===== config.mk =====
export PLATFORM = asap7
export DESIGN_NAME = fetch_prefetch_unit
export DESIGN_NICKNAME = d
export VERILOG_FILES = /design/src/rtl/fetch_pkg.sv /design/src/rtl/fetch_fifo.sv /design/src/rtl/fetch_prefetch_unit.sv
export SDC_FILE = /design/constraint.sdc
export NUM_CORES = 1
export LEC_CHECK = 0
export ABC_AREA = 0
export BUFFER_PORTS_ARGS = -buffer_cell BUFx2_ASAP7_75t_R
export CAP_MARGIN = 20
export CORE_MARGIN = 1
export CORE_UTILIZATION = 45
export CORNER = BC
export CTS_CLUSTER_SIZE = 28
export DETAILED_ROUTE_END_ITERATION = 8
export GPL_ROUTABILITY_DRIVEN = 0
export GPL_TIMING_DRIVEN = 0
export PLACE_DENSITY_LB_ADDON = 0.3
export SLEW_MARGIN = 20
export SYNTH_ARGS = -nofsm -noshare
export SYNTH_HDL_FRONTEND = slang
export SYNTH_SLANG_ARGS = --single-unit

===== constraint.sdc =====
# times in ps, capacitances in fF
create_clock -name clk_i -period 310 [get_ports clk_i]
set_input_delay 62 -clock clk_i [delete_from_list [all_inputs] [get_ports clk_i]]
set_output_delay 62 -clock clk_i [all_outputs]
set_load 10 [all_outputs]

===== src/rtl/fetch_pkg.sv =====
// ============================================================================
// fetch_pkg : shared types and constants for the instruction-fetch stage
// Rev 1.0
// ============================================================================
`default_nettype none

package fetch_pkg;

   localparam int          ILEN  = 32;
   localparam logic [31:0] I_NOP = 32'h0000_0013;

   typedef struct packed {
      logic [31:0] pc;
      logic [31:0] instr;
   } fetch_entry_t;

endpackage

`default_nettype wire


===== src/rtl/fetch_fifo.sv =====
// ============================================================================
// fetch_fifo : synchronous FIFO with clear, head look-ahead and occupancy
// Rev 1.0
// ============================================================================
`default_nettype none

module fetch_fifo
   import fetch_pkg::*;
#(
   parameter type T     = fetch_entry_t,
   parameter int  DEPTH = 4
) (
   input  logic                       clk_i,
   input  logic                       rst_ni,
   input  logic                       push_i,
   input  logic                       pop_i,
   input  logic                       clear_i,
   input  T                           data_i,
   output logic                       full_o,
   output logic                       empty_o,
   output logic [$clog2(DEPTH+1)-1:0] count_o,
   output T                           head_o
);

   localparam int PW = $clog2(DEPTH);
   localparam int CW = $clog2(DEPTH+1);

   T              mem_q [DEPTH];
   logic [PW-1:0] rd_ptr_q;
   logic [PW-1:0] wr_ptr_q;
   logic [CW-1:0] count_q;
   logic          do_push;
   logic          do_pop;

   assign empty_o = (count_q == '0);
   assign full_o  = (count_q == CW'(DEPTH));
   assign count_o = count_q;
   assign head_o  = mem_q[rd_ptr_q];

   // A push into a full queue is only taken when the head leaves in the same cycle.
   assign do_pop  = pop_i && !empty_o;
   assign do_push = push_i && (!full_o || do_pop);

   always_ff @(posedge clk_i or negedge rst_ni) begin
      if (!rst_ni) begin
         rd_ptr_q <= '0;
         wr_ptr_q <= '0;
         count_q  <= '0;
      end else if (clear_i) begin
         rd_ptr_q <= '0;
         wr_ptr_q <= '0;
         count_q  <= '0;
      end else begin
         if (do_push) wr_ptr_q <= wr_ptr_q + PW'(1);
         if (do_pop)  rd_ptr_q <= rd_ptr_q + PW'(1);
         count_q <= count_q + CW'(do_push) - CW'(do_pop);
      end
   end

   always_ff @(posedge clk_i) begin
      if (do_push && !clear_i) mem_q[wr_ptr_q] <= data_i;
   end

endmodule

`default_nettype wire


===== src/rtl/fetch_prefetch_unit.sv =====
// ============================================================================
// fetch_prefetch_unit : decoupled fetch with prefetch queue and redirect flush
// Rev 1.0
// ============================================================================
`default_nettype none

module fetch_prefetch_unit
   import fetch_pkg::*;
#(
   parameter logic [31:0] BOOT_ADDR       = 32'h0000_0000,
   parameter int          QUEUE_DEPTH     = 4,
   parameter int          MAX_OUTSTANDING = 2
) (
   input  logic        clk_i,
   input  logic        rst_ni,
   output logic        imem_req_valid_o,
   input  logic        imem_req_ready_i,
   output logic [31:0] imem_req_pc_o,
   input  logic        imem_rsp_valid_i,
   input  logic [31:0] imem_rsp_pc_i,
   input  logic [31:0] imem_rsp_instr_i,
   output logic        decode_valid_o,
   input  logic        decode_ready_i,
   output logic [31:0] decode_instr_o,
   output logic [31:0] decode_pc_o,
   output logic [31:0] decode_pcplus_o,
   input  logic        redirect_i,
   input  logic [31:0] redirect_pc_i
);

   localparam int OW = $clog2(MAX_OUTSTANDING+1);
   localparam int CW = $clog2(QUEUE_DEPTH+1);

   logic [31:0]   fetch_pc_q, fetch_pc_d;
   logic [OW-1:0] outs_q, outs_d;
   logic [OW-1:0] drop_q, drop_d;

   logic          w_full, w_empty, w_push, w_pop;
   logic [CW-1:0] w_count;
   fetch_entry_t  w_rsp_entry, w_head;
   logic          w_credit, w_req_fire, w_rsp_ok;
   logic [31:0]   w_exp_rsp_pc;

   // Credit counts in-flight requests as already occupying queue slots, so a
   // response always has somewhere to land.
   assign w_credit = (outs_q < OW'(MAX_OUTSTANDING)) &&
                     ((32'(w_count) + 32'(outs_q)) < 32'(QUEUE_DEPTH));

   assign imem_req_valid_o = rst_ni && !redirect_i && w_credit;
   assign imem_req_pc_o    = fetch_pc_q;
   assign w_req_fire       = imem_req_valid_o && imem_req_ready_i;

   // Stray responses with nothing outstanding are ignored entirely.
   assign w_rsp_ok = imem_rsp_valid_i && (outs_q != '0);

   assign w_rsp_entry.pc    = imem_rsp_pc_i;
   assign w_rsp_entry.instr = imem_rsp_instr_i;

   assign w_push = w_rsp_ok && (drop_q == '0) && !redirect_i;
   assign w_pop  = decode_valid_o && decode_ready_i;

   always_comb begin
      fetch_pc_d = fetch_pc_q;
      outs_d     = outs_q + OW'(w_req_fire) - OW'(w_rsp_ok);
      drop_d     = drop_q;
      if (redirect_i) begin
         fetch_pc_d = redirect_pc_i;
         drop_d     = outs_d;
      end else begin
         if (w_req_fire) fetch_pc_d = fetch_pc_q + 32'd4;
         if (w_rsp_ok && (drop_q != '0)) drop_d = drop_q - OW'(1);
      end
   end

   always_ff @(posedge clk_i or negedge rst_ni) begin
      if (!rst_ni) begin
         fetch_pc_q <= BOOT_ADDR;
         outs_q     <= '0;
         drop_q     <= '0;
      end else begin
         fetch_pc_q <= fetch_pc_d;
         outs_q     <= outs_d;
         drop_q     <= drop_d;
      end
   end

   fetch_fifo #(
      .T     (fetch_entry_t),
      .DEPTH (QUEUE_DEPTH)
   ) u_fifo (
      .clk_i   (clk_i),
      .rst_ni  (rst_ni),
      .push_i  (w_push),
      .pop_i   (w_pop),
      .clear_i (redirect_i),
      .data_i  (w_rsp_entry),
      .full_o  (w_full),
      .empty_o (w_empty),
      .count_o (w_count),
      .head_o  (w_head)
   );

   assign decode_valid_o  = !w_empty;
   assign decode_instr_o  = decode_valid_o ? w_head.instr         : I_NOP;
   assign decode_pc_o     = decode_valid_o ? w_head.pc            : BOOT_ADDR;
   assign decode_pcplus_o = decode_valid_o ? (w_head.pc + 32'd4)  : 32'd0;

   // The oldest outstanding request address, valid once all stale responses are gone.
   assign w_exp_rsp_pc = fetch_pc_q - {{(30-OW){1'b0}}, outs_q, 2'b00};

   a_outs_bound: assert property (@(posedge clk_i) disable iff (!rst_ni)
      outs_q <= OW'(MAX_OUTSTANDING));
   a_count_bound: assert property (@(posedge clk_i) disable iff (!rst_ni)
      w_count <= CW'(QUEUE_DEPTH));
   a_drop_bound: assert property (@(posedge clk_i) disable iff (!rst_ni)
      drop_q <= outs_q);
   a_no_overflow: assert property (@(posedge clk_i) disable iff (!rst_ni)
      (w_full && w_push) |-> w_pop);
   a_rsp_expected: assert property (@(posedge clk_i) disable iff (!rst_ni)
      imem_rsp_valid_i |-> (outs_q != '0));
   a_rsp_order: assert property (@(posedge clk_i) disable iff (!rst_ni)
      w_push |-> (imem_rsp_pc_i == w_exp_rsp_pc));

endmodule

`default_nettype wire

==> results of run 1 <==
state kept, by name (all words and copies together) (netlist names):
| name | flops |
|---|---|
| drop_q | 2 |
| imem_req_pc_o | 32 |
| outs_q | 2 |
| u_fifo.rd_ptr_q | 2 |
| u_fifo.count_o | 3 |
| u_fifo.mem_q | 256 |
| u_fifo.wr_ptr_q | 2 |
layout make-up:
type | count | area share [%]
multi-input cells | 1129 | 41.34
flip-flops and latches | 299 | 33.73
repair buffers | 286 | 12.30
plain buffers | 119 | 4.860
inverters | 178 | 2.920
clock buffers | 24 | 2.287
well taps | 160 | 1.730
tie cells | 43 | 0.6974
clock inverters | 4 | 0.1406
report_power, final:
| group | internal [W] | switching, W |
|---|---|---|
| sequential | 0.00199 | 0.000254 |
| clock | 0.000565 | 0.000518 |
| combinational | 0.00275 | 0.00293 |
| total | 0.00530 | 0.00370 |
worst max path at each step:
stage | endpoint | slack (ps) | cells past startpoint
after detailed placement | decode_pcplus_o[22] | -47 | 10
after CTS | decode_pcplus_o[29] | -100 | 11
after global routing | decode_pcplus_o[29] | -116 | 11
final | decode_pcplus_o[29] | -112 | 9
after global placement | decode_pcplus_o[22] | -46 | 10
after floorplan | decode_pcplus_o[26] | -9 | 9
metal layers:
metal  routed length, um  vias up  GRT usage (%)
M1                     -     6374              -
M2                  2110     9152          27.46
M3                  2636     1124          22.78
M4                   684      149          3.335
M5                   212        2          2.855
M6                     0        0              0
M7                     0        -              0
through the flow:
stage / setup slack [ps] / total power [W] / util, % / cell area [sq um] / cells
after global placement: -45.99 / 0.006628 / 51.05 / 241.2 / 2160
after detailed placement: -47.11 / 0.006645 / 51.05 / 241.2 / 2160
after CTS: -100.5 / 0.008733 / 56.23 / 265.6 / 2232
after floorplan: -9.184 / 0.005856 / - / 219.7 / 1770
final: -111.9 / 0.009002 / 57.09 / 269.7 / 2242
after global routing: -115.8 / 0.009212 / 57.09 / 269.7 / 2242
kinds of logic after synthesis:
family,count (synthesis),share of synthesized area [%]
AOI/OAI and AO/OA,536,25.12
xor gates and xnor gates,15,1.111
adders and majority gates,1,0.09424
buffers and inverters,299,7.842
DFF,299,41.99
other,1,0.02020
and+or+nand+nor,577,23.82
cell usage after synthesis (9+ instances only):
cell type    instances
DFFASRHQNx1         43
OAI21x1              9
NOR2x1             266
NAND2x1            124
INVx1              178
OA21x2              49
AND3x1              26
AO32x1               9
OA211x2            116
DFFHQNx1           256
AO21x1             315
BUFx3               11
XNOR2x2             11
AND2x2              76
AND4x1              18
OR2x2               27
OR3x1               17
BUFx2              107
what timing repair did:
action	in CTS	in global routing
endpoints found under the setup margin	97	97
cloned	13	0
pin swaps	29	37
setup buffers	31	14
gates resized for setup	419	57
endpoints found under the hold margin	0	0
==> summary.txt, run 1 <==
Outcome
  • Status: finished with violations
  • Violations in the final reports: setup timing

Logic synthesis
  • Synth Area per Inst: about 0.13 sq um
  • FFs w/ async S/R, synth: 14.38%
  • Synth top area share: between 30% and 40%
  • Yosys cell types: 38
  • YS warnings: 1
  • Mapped Cells: 1728
  • Post-synth top flop: DFFHQNx1
  • Yosys reg bits: approximately 300
  • Post-Syn Area: 216.6 sq um
  • Top cell type by total area after synthesis: DFFHQNx1
  • Seq/Total Area, Yosys: approximately two fifths
  • Synth area leaders: DFFHQNx1 34%, AO21x1 13%, NOR2x1 11%

Clock tree
  • Clock-pin slew on the worst setup and hold paths: between 20 and 25 ps
  • TritonCTS clock tree: built
  • H-tree levels: 1
  • Clk buf depth: 3
  • CTS root buf: BUFx8
  • Num CTS Buffers: 17
  • Clock latency at the later pin of the worst-skew pair: approximately 70 ps
  • Hold buffers post-CTS: 0
  • Clk sink count: approximately 300

Pwr
  • Peak supply drop: between 20000 and 30000 uV
  • PD cells: 33380 nW/um^2
  • Pleak: approximately 180 nW

Setup path
  • Critical path class: reg -> out
  • Critical Path, Cell by Cell: BUFx6f, BUFx6f, OA211x2, OA222x2, AND3x2, AND4x2, AND4x1, OA211x2, BUFx6f
  • Worst setup startpoint: u_fifo.rd_ptr_q[0]$_DFFE_PN0P_
  • Top delay family on crit path: simple AND/OR/NAND/NOR gates
  • CP max FO: 6
  • Critical Path RT: around 250 ps
  • Critical path's largest stage delay: between 50 and 60 ps
  • FF-to-FF path depth: 8
  • Reg2reg end: imem_req_pc_o[31]$_DFFE_PN0P_
  • Critical path endpoint category: output pin
  • Worst Path Arrival: between 300 and 400 ps
  • Crit-path most repeated cell: BUFx6f
  • Startpoint types: register
  • Reg2Reg Launch Point: imem_req_pc_o[2]$_DFFE_PN0P_
  • CP Buf/Inv Count: 3
  • Worst R2R Setup Slack: between 20 and 25 ps
  • Slowest CP cell: DFFASRHQNx1

Min path
  • Hold path startpoint: redirect_pc_i[12]
  • Hold Path Stages: 2
  • Worst hold path type: in -> reg
  • End of the worst hold path: imem_req_pc_o[12]$_DFFE_PN0P_

Timing
  • Hold slack: between 4 and 5 ps
  • Slew @ Worst Pin: 145.9 ps
  • Period utilisation layout: 136.1%
  • Fin. Hold Viols: 0
  • Clock skew: 6.963 ps
  • Total Neg Setup Slack: -5942 ps
  • Slew margin rel.: between 50% and 60%
  • Tmin final: around 420 ps
  • Final Worst Setup Slack: -111.9 ps
  • Final Max Tran Viols: 0
  • Setup Viol. Count Final: 94
  • RSZ-0062 raised after global routing: yes
  • Fmax: between 2000 and 2500 MHz

Routing
  • WL final: between 5000 and 6000 um
  • Routed vias/inst: approximately 7.5
  • Post-route DRC: 0
  • Per-cell routed wire length: roughly 2.5 um
  • Vias: between 15000 and 20000
  • Router iterations before antenna repair: 4
  • Antenna-violating nets left: 0
  • DRT iter0 DRCs: 343

Final layout
  • Most common cell after layout, fill and taps aside: AO21x1
  • Share of layout cells above drive strength 1: 36.84%
  • Layout area overhead: 24.51%
  • # fillers: ~2400
  • Multi-input gate area: 111.5 sq um
  • Post-layout nets: around 2200
  • Most frequent cells in the layout: 301 x AO21x1, 262 x NOR2x1, 256 x DFFHQNx1, 217 x BUFx2, 176 x INVx1
  • # diodes: 0
  • Register Area: just over 90 sq um

GRT
  • Largest net degree at the start of global routing: 45
  • Total grt overflow: 0
  • Total GRT Usage: 11.52%
  • Vias in the first global route: 15460
  • Wire length of the first global-routing pass: roughly 8400 um

Floorplanning
  • Num ports: between 200 and 250
  • Row count: 80
  • DIE HEIGHT: roughly 24 um
  • Initial Utilization: 45.85%
  • Die W: roughly 24 um
  • Die Area: 573.0 sq um
  • Core area: 472.4 sq um

Job
  • MaxCap Viol Count: 0

Place
  • Port buffer count: 230
  • Hpwl dp: approximately 4000 um
No activity file was read; power rests on OpenSTA's default activity.
==> inputs of run 2 (changes only) <==
- SYNTH_HIERARCHICAL: unset -> 1
- SYNTH_MINIMUM_KEEP_SIZE: unset -> 0
==> run 2 against run 1 <==
  * The run ends with hold timing, setup timing unresolved
  * Sequential share of layout area decreased by 3.2 points
  * Worst setup slack got worse by 16 ps
  * Maximum frequency decreased by 3.7%
  * Critical path depth increased by 4
  * Clock skew decreased by 1.1 ps
  * Largest cell class unchanged
  * Largest power group is now sequential cells
==> summary.txt, run 2 <==
Floorplanning
  • Core area: ~530 sq um
  • Initial Utilization: 45.62%
  • DIE HEIGHT: 25.19 um
  • Die Area: 634.5 sq um
  • Row count: 85
  • Die W: 25.19 um
  • Num ports: 232

Min path
  • Worst hold path type: in -> async

GRT
  • Largest net degree at the start of global routing: 45
  • Total grt overflow: 0
  • Total GRT Usage: between 10% and 20%
  • Wire length of the first global-routing pass: just under 10000 um
  • Vias in the first global route: 17682

Timing
  • Slew margin rel.: around two thirds
  • RSZ-0062 raised after global routing: yes
  • Slew @ Worst Pin: 109.3 ps
  • Final Worst Setup Slack: -128.2 ps
  • Setup Viol. Count Final: 94
  • Hold slack: -0.9919 ps
  • Fmax: between 2000 and 2500 MHz
  • Final Max Tran Viols: 0
  • Fin. Hold Viols: 1
  • Clock skew: 5.899 ps
  • Tmin final: 438.2 ps
  • Period utilisation layout: 141.4%

Final layout
  • Final Core Density: 56.25%
  • Layout area overhead: 23.30%
  • Most common cell after layout, fill and taps aside: INVx1
  • # fillers: roughly 2600
  • Post-layout nets: between 2000 and 2500
  • Max reg flops: roughly 260
  • Most flop-heavy register: u_fifo/mem_q
  • # diodes: 0
  • Most frequent cells in the layout: 303 x INVx1, 256 x DFFHQNx1, 224 x BUFx2, 206 x AND4x1, 204 x AO21x2
  • Share of layout cells above drive strength 1: about 45%

Setup path
  • Reg2Reg Launch Point: u_fifo/count_o[1]$_DFF_PN0_
  • Reg2reg end: u_fifo/mem_q[0][53]$_DFFE_PP_
  • FF-to-FF path depth: 11
  • Worst R2R Setup Slack: 15 ps
  • CP max FO: 6
  • Critical path endpoint category: output pin
  • Startpoint types: register
  • Worst Path Arrival: 376 ps
  • Critical Path RT: around 250 ps
  • Critical path class: reg -> out

Clock tree
  • Clock-pin slew on the worst setup and hold paths: about 16 ps
  • Num CTS Buffers: 17
  • Clk buf depth: 3
  • TritonCTS clock tree: built
  • Clock latency at the later pin of the worst-skew pair: 67 ps
  • H-tree levels: 1
  • CTS root buf: BUFx8
  • Clk sink count: approximately 300

Routing
  • WL final: ~6600 um
  • Top Layer Used: M5
  • DRT iter0 DRCs: 497
  • WL M4: roughly 730 um
  • M3 WL: around 3200 um
  • Post-route DRC: 0
  • Antenna-violating nets left: 0
  • Vias: about 20000
  • Router iterations before antenna repair: 4
  • Per-cell routed wire length: around 2.6 um
  • Routed vias/inst: 7.798
  • M2 Routed Length: around 2500 um

Pwr
  • Pleak: between 200 and 250 nW
  • Peak supply drop: between 5000 and 6000 uV
  • PD cells: about 14000 nW/um^2

Job
  • MaxCap Viol Count: 0

Outcome
  • Status: finished with violations
  • Violations in the final reports: hold timing, setup timing

Logic synthesis
  • YS warnings: 33
  • Post-Syn Area: roughly 240 sq um
  • Mapped Cells: roughly 2000
  • Synth Area per Inst: roughly 0.12 sq um

Place
  • Port buffer count: 230
  • Hpwl dp: about 4600 um
## run 2: changes by cell type in the layout (fill, tap and decap cells not counted), moves of 21 or more
| cell | before | now |
|---|---|---|
| BUFx3 | 32 | 70 |
| OA21x2 | 49 | 71 |
| INVx1 | 176 | 303 |
| OA211x2 | 116 | 75 |
| NAND2x1 | 121 | 75 |
| BUFx4f | 12 | 36 |
| OR4x1 | 7 | 72 |
| AND2x4 | 25 | 46 |
| NOR2x1 | 262 | 76 |
| AO21x1 | 301 | 136 |
| AO21x2 | 14 | 204 |
| AND4x1 | 13 | 206 |
## run 2: worst max path at each step
stage / startpoint / to / slack [ps] / depth (start not counted)
detailed placement: u_fifo/rd_ptr_q[0]$_DFFE_PN0P_ / decode_pcplus_o[29] / -88 / 12
finish: u_fifo/rd_ptr_q[0]$_DFFE_PN0P_ / decode_pcplus_o[29] / -128 / 13
global placement: u_fifo/rd_ptr_q[0]$_DFFE_PN0P_ / decode_pcplus_o[27] / -87 / 12
global route: u_fifo/rd_ptr_q[0]$_DFFE_PN0P_ / decode_pcplus_o[29] / -138 / 13
CTS: u_fifo/rd_ptr_q[0]$_DFFE_PN0P_ / decode_pcplus_o[29] / -130 / 14
floorplan: u_fifo/rd_ptr_q[0]$_DFFE_PN0P_ / decode_pcplus_o[27] / -36 / 13
## run 2: cell type report
cell class                 count  area [sq um]  area share (%)
clock buffer                  25         6.211           2.082
clock inverter                 4        0.4082          0.1368
timing repair buffer         297         35.30           11.83
tap                          170         4.957           1.661
multi-input combinational   1204         126.2           42.31
sequential                   299         90.95           30.48
inverter                     304         13.37           4.481
tie                           43         1.881          0.6303
buffer                       179         19.06           6.387
## run 2: worst max-delay path, stage by stage, from the launching register on
cell and delay, ps:
DFFASRHQNx1 43, BUFx6f 20, BUFx12f 16, BUFx12f 16, NAND2x1 7, OA211x2 20
AO21x2 14, AND4x2 31, AND5x2 37, BUFx6f 19, AND4x1 27, XOR2x1 18
AND2x4 16, BUFx12f 14
## run 2: per-stage QoR
step | setup WS (ps) | instances | total power, W | TNS [ps] | instance area, sq um
5_1_grt | -137.8 | 2525 | 0.004217 | -5247 | 298.4
3_3_place_gp | -87.07 | 2431 | 0.002901 | -18228 | 268.2
2_1_floorplan | -36.00 | 2031 | 0.002744 | -497.3 | 246.4
4_1_cts | -130.3 | 2492 | 0.004020 | -4162 | 289.8
3_5_place_dp | -88.06 | 2431 | 0.002910 | -18667 | 268.2
6_report | -128.2 | 2525 | 0.004122 | -4664 | 298.4
## run 2: metal layers
layer  GRT usage [%]  vias up
M7                 0        -
M6                 0        0
M5             2.433        0
M4             2.891      177
M3             24.10     1473
M2             28.04    10602
M1                 -     7438
## run 2: repair_timing
action	in CTS	in global routing
setup endpoints to repair	360	339
hold buffers	0	2
pin swaps	15	18
setup buffers	28	32
endpoints found under the hold margin	0	5
cloned	5	3
resized for setup	373	122
## run 2: report_power, final
part	switching, W	total, W	leakage (nW)	internal [W]
logic	0.000574	0.00121	179	0.000640
clock network	0.000535	0.00110	6.38	0.000563
registers	0.0000809	0.00181	46.5	0.00173
total	0.00119	0.00412	232	0.00293
==> inputs of run 3 (changes only) <==
- CORE_ASPECT_RATIO: unset -> 1.25
==> run 3 against run 2 <==
  * The flow finishes with violations (setup timing)
  * Critical path depth unchanged
  * First-iteration DRC count decreased by 22%
  * Power decreased by 0.31%
  * Count of clock-buffer cells in the layout unchanged
  * Largest cell class unchanged
  * Via count shrank 2.1%
  * Core utilization down 1.8 points
==> summary.txt, run 3 (synthesized netlist as in run 2, its figures left out) <==
Clock tree
  • Num CTS Buffers: 17
  • CTS root buf: BUFx8
  • TritonCTS clock tree: built
  • Clock-pin slew on the worst setup and hold paths: around 15 ps
  • Clk buf depth: 3
  • Clk sink count: 299
  • Clock latency at the later pin of the worst-skew pair: 69 ps
  • H-tree levels: 1

Pwr
  • Overall Power: 0.004109 W
  • Comb power frac: a little over a quarter
  • Peak supply drop: slightly below 9000 uV
  • Switching share of power: between 20% and 30%
  • PD cells: approximately 14000 nW/um^2
  • Internal power: ~0.003 W
  • Pleak: around 210 nW
  • Clock Power Share: between 20% and 30%
  • P_sw: between 0.001 and 0.0015 W
  • Reg power frac: 44.0%

Floorplanning
  • Num ports: 232
  • Row count: 95
  • DIE HEIGHT: roughly 28 um
  • Initial Utilization: a little under half
  • Core area: roughly 530 sq um
  • Die W: 22.74 um
  • Die Area: between 600 and 700 sq um

Routing
  • Router iterations before antenna repair: 4
  • WL M4: 690 um
  • Vias: about 19000
  • M3 WL: about 3300 um
  • Post-route DRC: 0
  • Antenna-violating nets left: 0
  • WL final: around 6500 um
  • M2 Routed Length: 2339 um
  • Routed vias/inst: between 7 and 8
  • Per-cell routed wire length: 2.584 um
  • DRT iter0 DRCs: 390

Setup path
  • Critical path's largest stage delay: ~43 ps
  • CP max FO: 7
  • Reg2reg end: u_fifo/mem_q[1][19]$_DFFE_PP_
  • Reg2Reg Launch Point: u_fifo/count_o[1]$_DFF_PN0_
  • Slowest CP cell: DFFASRHQNx1
  • Critical Path, Cell by Cell: BUFx6f, BUFx12f, BUFx12f, NAND2x1, OA211x2, AO21x2, AND4x2, AND5x2, BUFx6f, AND4x1, XOR2x1, AND2x4, BUFx12f
  • Startpoint types: register
  • Crit-path most repeated cell: BUFx12f
  • FF-to-FF path depth: 11
  • Top delay family on crit path: simple AND/OR/NAND/NOR gates
  • CP Buf/Inv Count: 5
  • Critical path class: reg -> out
  • Worst Path Arrival: ~390 ps
  • Critical path endpoint category: output pin
  • Worst R2R Setup Slack: between 5 and 6 ps
  • Critical Path RT: ~250 ps

Timing
  • Final Max Tran Viols: 0
  • Period utilisation layout: 144.9%
  • Slew @ Worst Pin: roughly 110 ps
  • Final Worst Setup Slack: -139.3 ps
  • Fmax: 2226 MHz
  • Fin. Hold Viols: 0
  • Clock skew: between 6 and 7 ps
  • Slew margin rel.: between 60% and 70%
  • RSZ-0062 raised after global routing: yes
  • Hold slack: 2.189 ps
  • Tmin final: about 450 ps
  • Setup Viol. Count Final: 95

Final layout
  • Layout area overhead: 19.30%
  • Share of layout cells above drive strength 1: between 40% and 50%
  • Max reg flops: between 200 and 300
  • Final std cells w/o fill: approximately 2500
  • # fillers: about 2800
  • Post-layout nets: around 2400
  • # diodes: 0
  • Finished layout cell area: ~290 sq um
  • Most common cell after layout, fill and taps aside: INVx1
  • Most flop-heavy register: u_fifo/mem_q
  • Most frequent cells in the layout: 303 x INVx1, 256 x DFFHQNx1, 224 x BUFx2, 206 x AND4x1, 200 x AO21x2

GRT
  • Total grt overflow: 0
  • Vias in the first global route: 17967
  • Largest net degree at the start of global routing: between 40 and 50
  • Wire length of the first global-routing pass: ~9700 um
  • Total GRT Usage: between 10% and 20%

Min path
  • Worst hold path type: in -> async

Place
  • Hpwl dp: 4663 um
  • Placed cells: about 2500
  • Port buffer count: 230
  • Placed Area: around 270 sq um
  • Worst slack, placed: -90.34 ps

Outcome
  • Status: finished with violations
  • Violations in the final reports: setup timing

Job
  • MaxCap Viol Count: 0
## run 3: cell types whose count changed in the layout (fill, tap and decap cells not counted), sizes merged
cell / before / now
INV: 308 / 309
BUF: 501 / 461
## run 3: routing by layer
layer	up-vias	GRT usage, %
M4	167	3.038
M6	0	0
M5	6	2.187
M1	7360	-
M3	1322	26.12
M2	10424	26.83
M7	-	0
## run 3: metrics by stage
stage	util (%)	TNS, ps
floorplan	-	-497.3
global placement	50.66	-18730
detailed placement	50.66	-19308
CTS	53.74	-4425
global route	54.42	-5242
finish	54.42	-4325
## run 3: final cells by class
type | count | area, sq um | share of cell area [%]
Inverter | 304 | 13.36 | 4.626
Clock inverter | 5 | 0.6707 | 0.2323
Tie cell | 43 | 1.881 | 0.6514
Sequential cell | 299 | 90.95 | 31.50
Timing Repair Buffer | 255 | 26.52 | 9.186
Multi-Input combinational cell | 1204 | 124.7 | 43.18
Buffer | 181 | 18.34 | 6.353
Clock buffer | 25 | 6.780 | 2.348
Tap cell | 190 | 5.540 | 1.919
## run 3: power groups by stage
| stage | clock network [W] | registers [W] | logic, W |
|---|---|---|---|
| floorplan | 0 | 0.00185 | 0.000896 |
| global placement | 0 | 0.00186 | 0.00104 |
| detailed placement | 0 | 0.00186 | 0.00105 |
| CTS | 0.00119 | 0.00181 | 0.00109 |
| global route | 0.00123 | 0.00181 | 0.00116 |
| finish | 0.00119 | 0.00181 | 0.00111 |
## run 3: how the worst max path moves through the flow
| stage | slack (ps) | endpoint | depth (start not counted) | start |
|---|---|---|---|---|
| floorplan | -36 | decode_pcplus_o[27] | 13 | u_fifo/rd_ptr_q[0]$_DFFE_PN0P_ |
| global placement | -86 | decode_pcplus_o[29] | 12 | u_fifo/rd_ptr_q[0]$_DFFE_PN0P_ |
| detailed placement | -90 | decode_pcplus_o[27] | 12 | u_fifo/rd_ptr_q[0]$_DFFE_PN0P_ |
| CTS | -139 | decode_pcplus_o[27] | 14 | u_fifo/rd_ptr_q[0]$_DFFE_PN0P_ |
| global route | -150 | decode_pcplus_o[27] | 13 | u_fifo/rd_ptr_q[0]$_DFFE_PN0P_ |
| finish | -139 | decode_pcplus_o[27] | 13 | u_fifo/rd_ptr_q[0]$_DFFE_PN0P_ |
## run 3: timing repair
item / in CTS / in global routing
hold buffers: 0 / 1
resized for setup: 261 / 62
setup buffers: 13 / 7
gates cloned: 4 / 0
hold endpoints to repair: 0 / 4
pin swaps: 9 / 8
endpoints found under the setup margin: 360 / 319
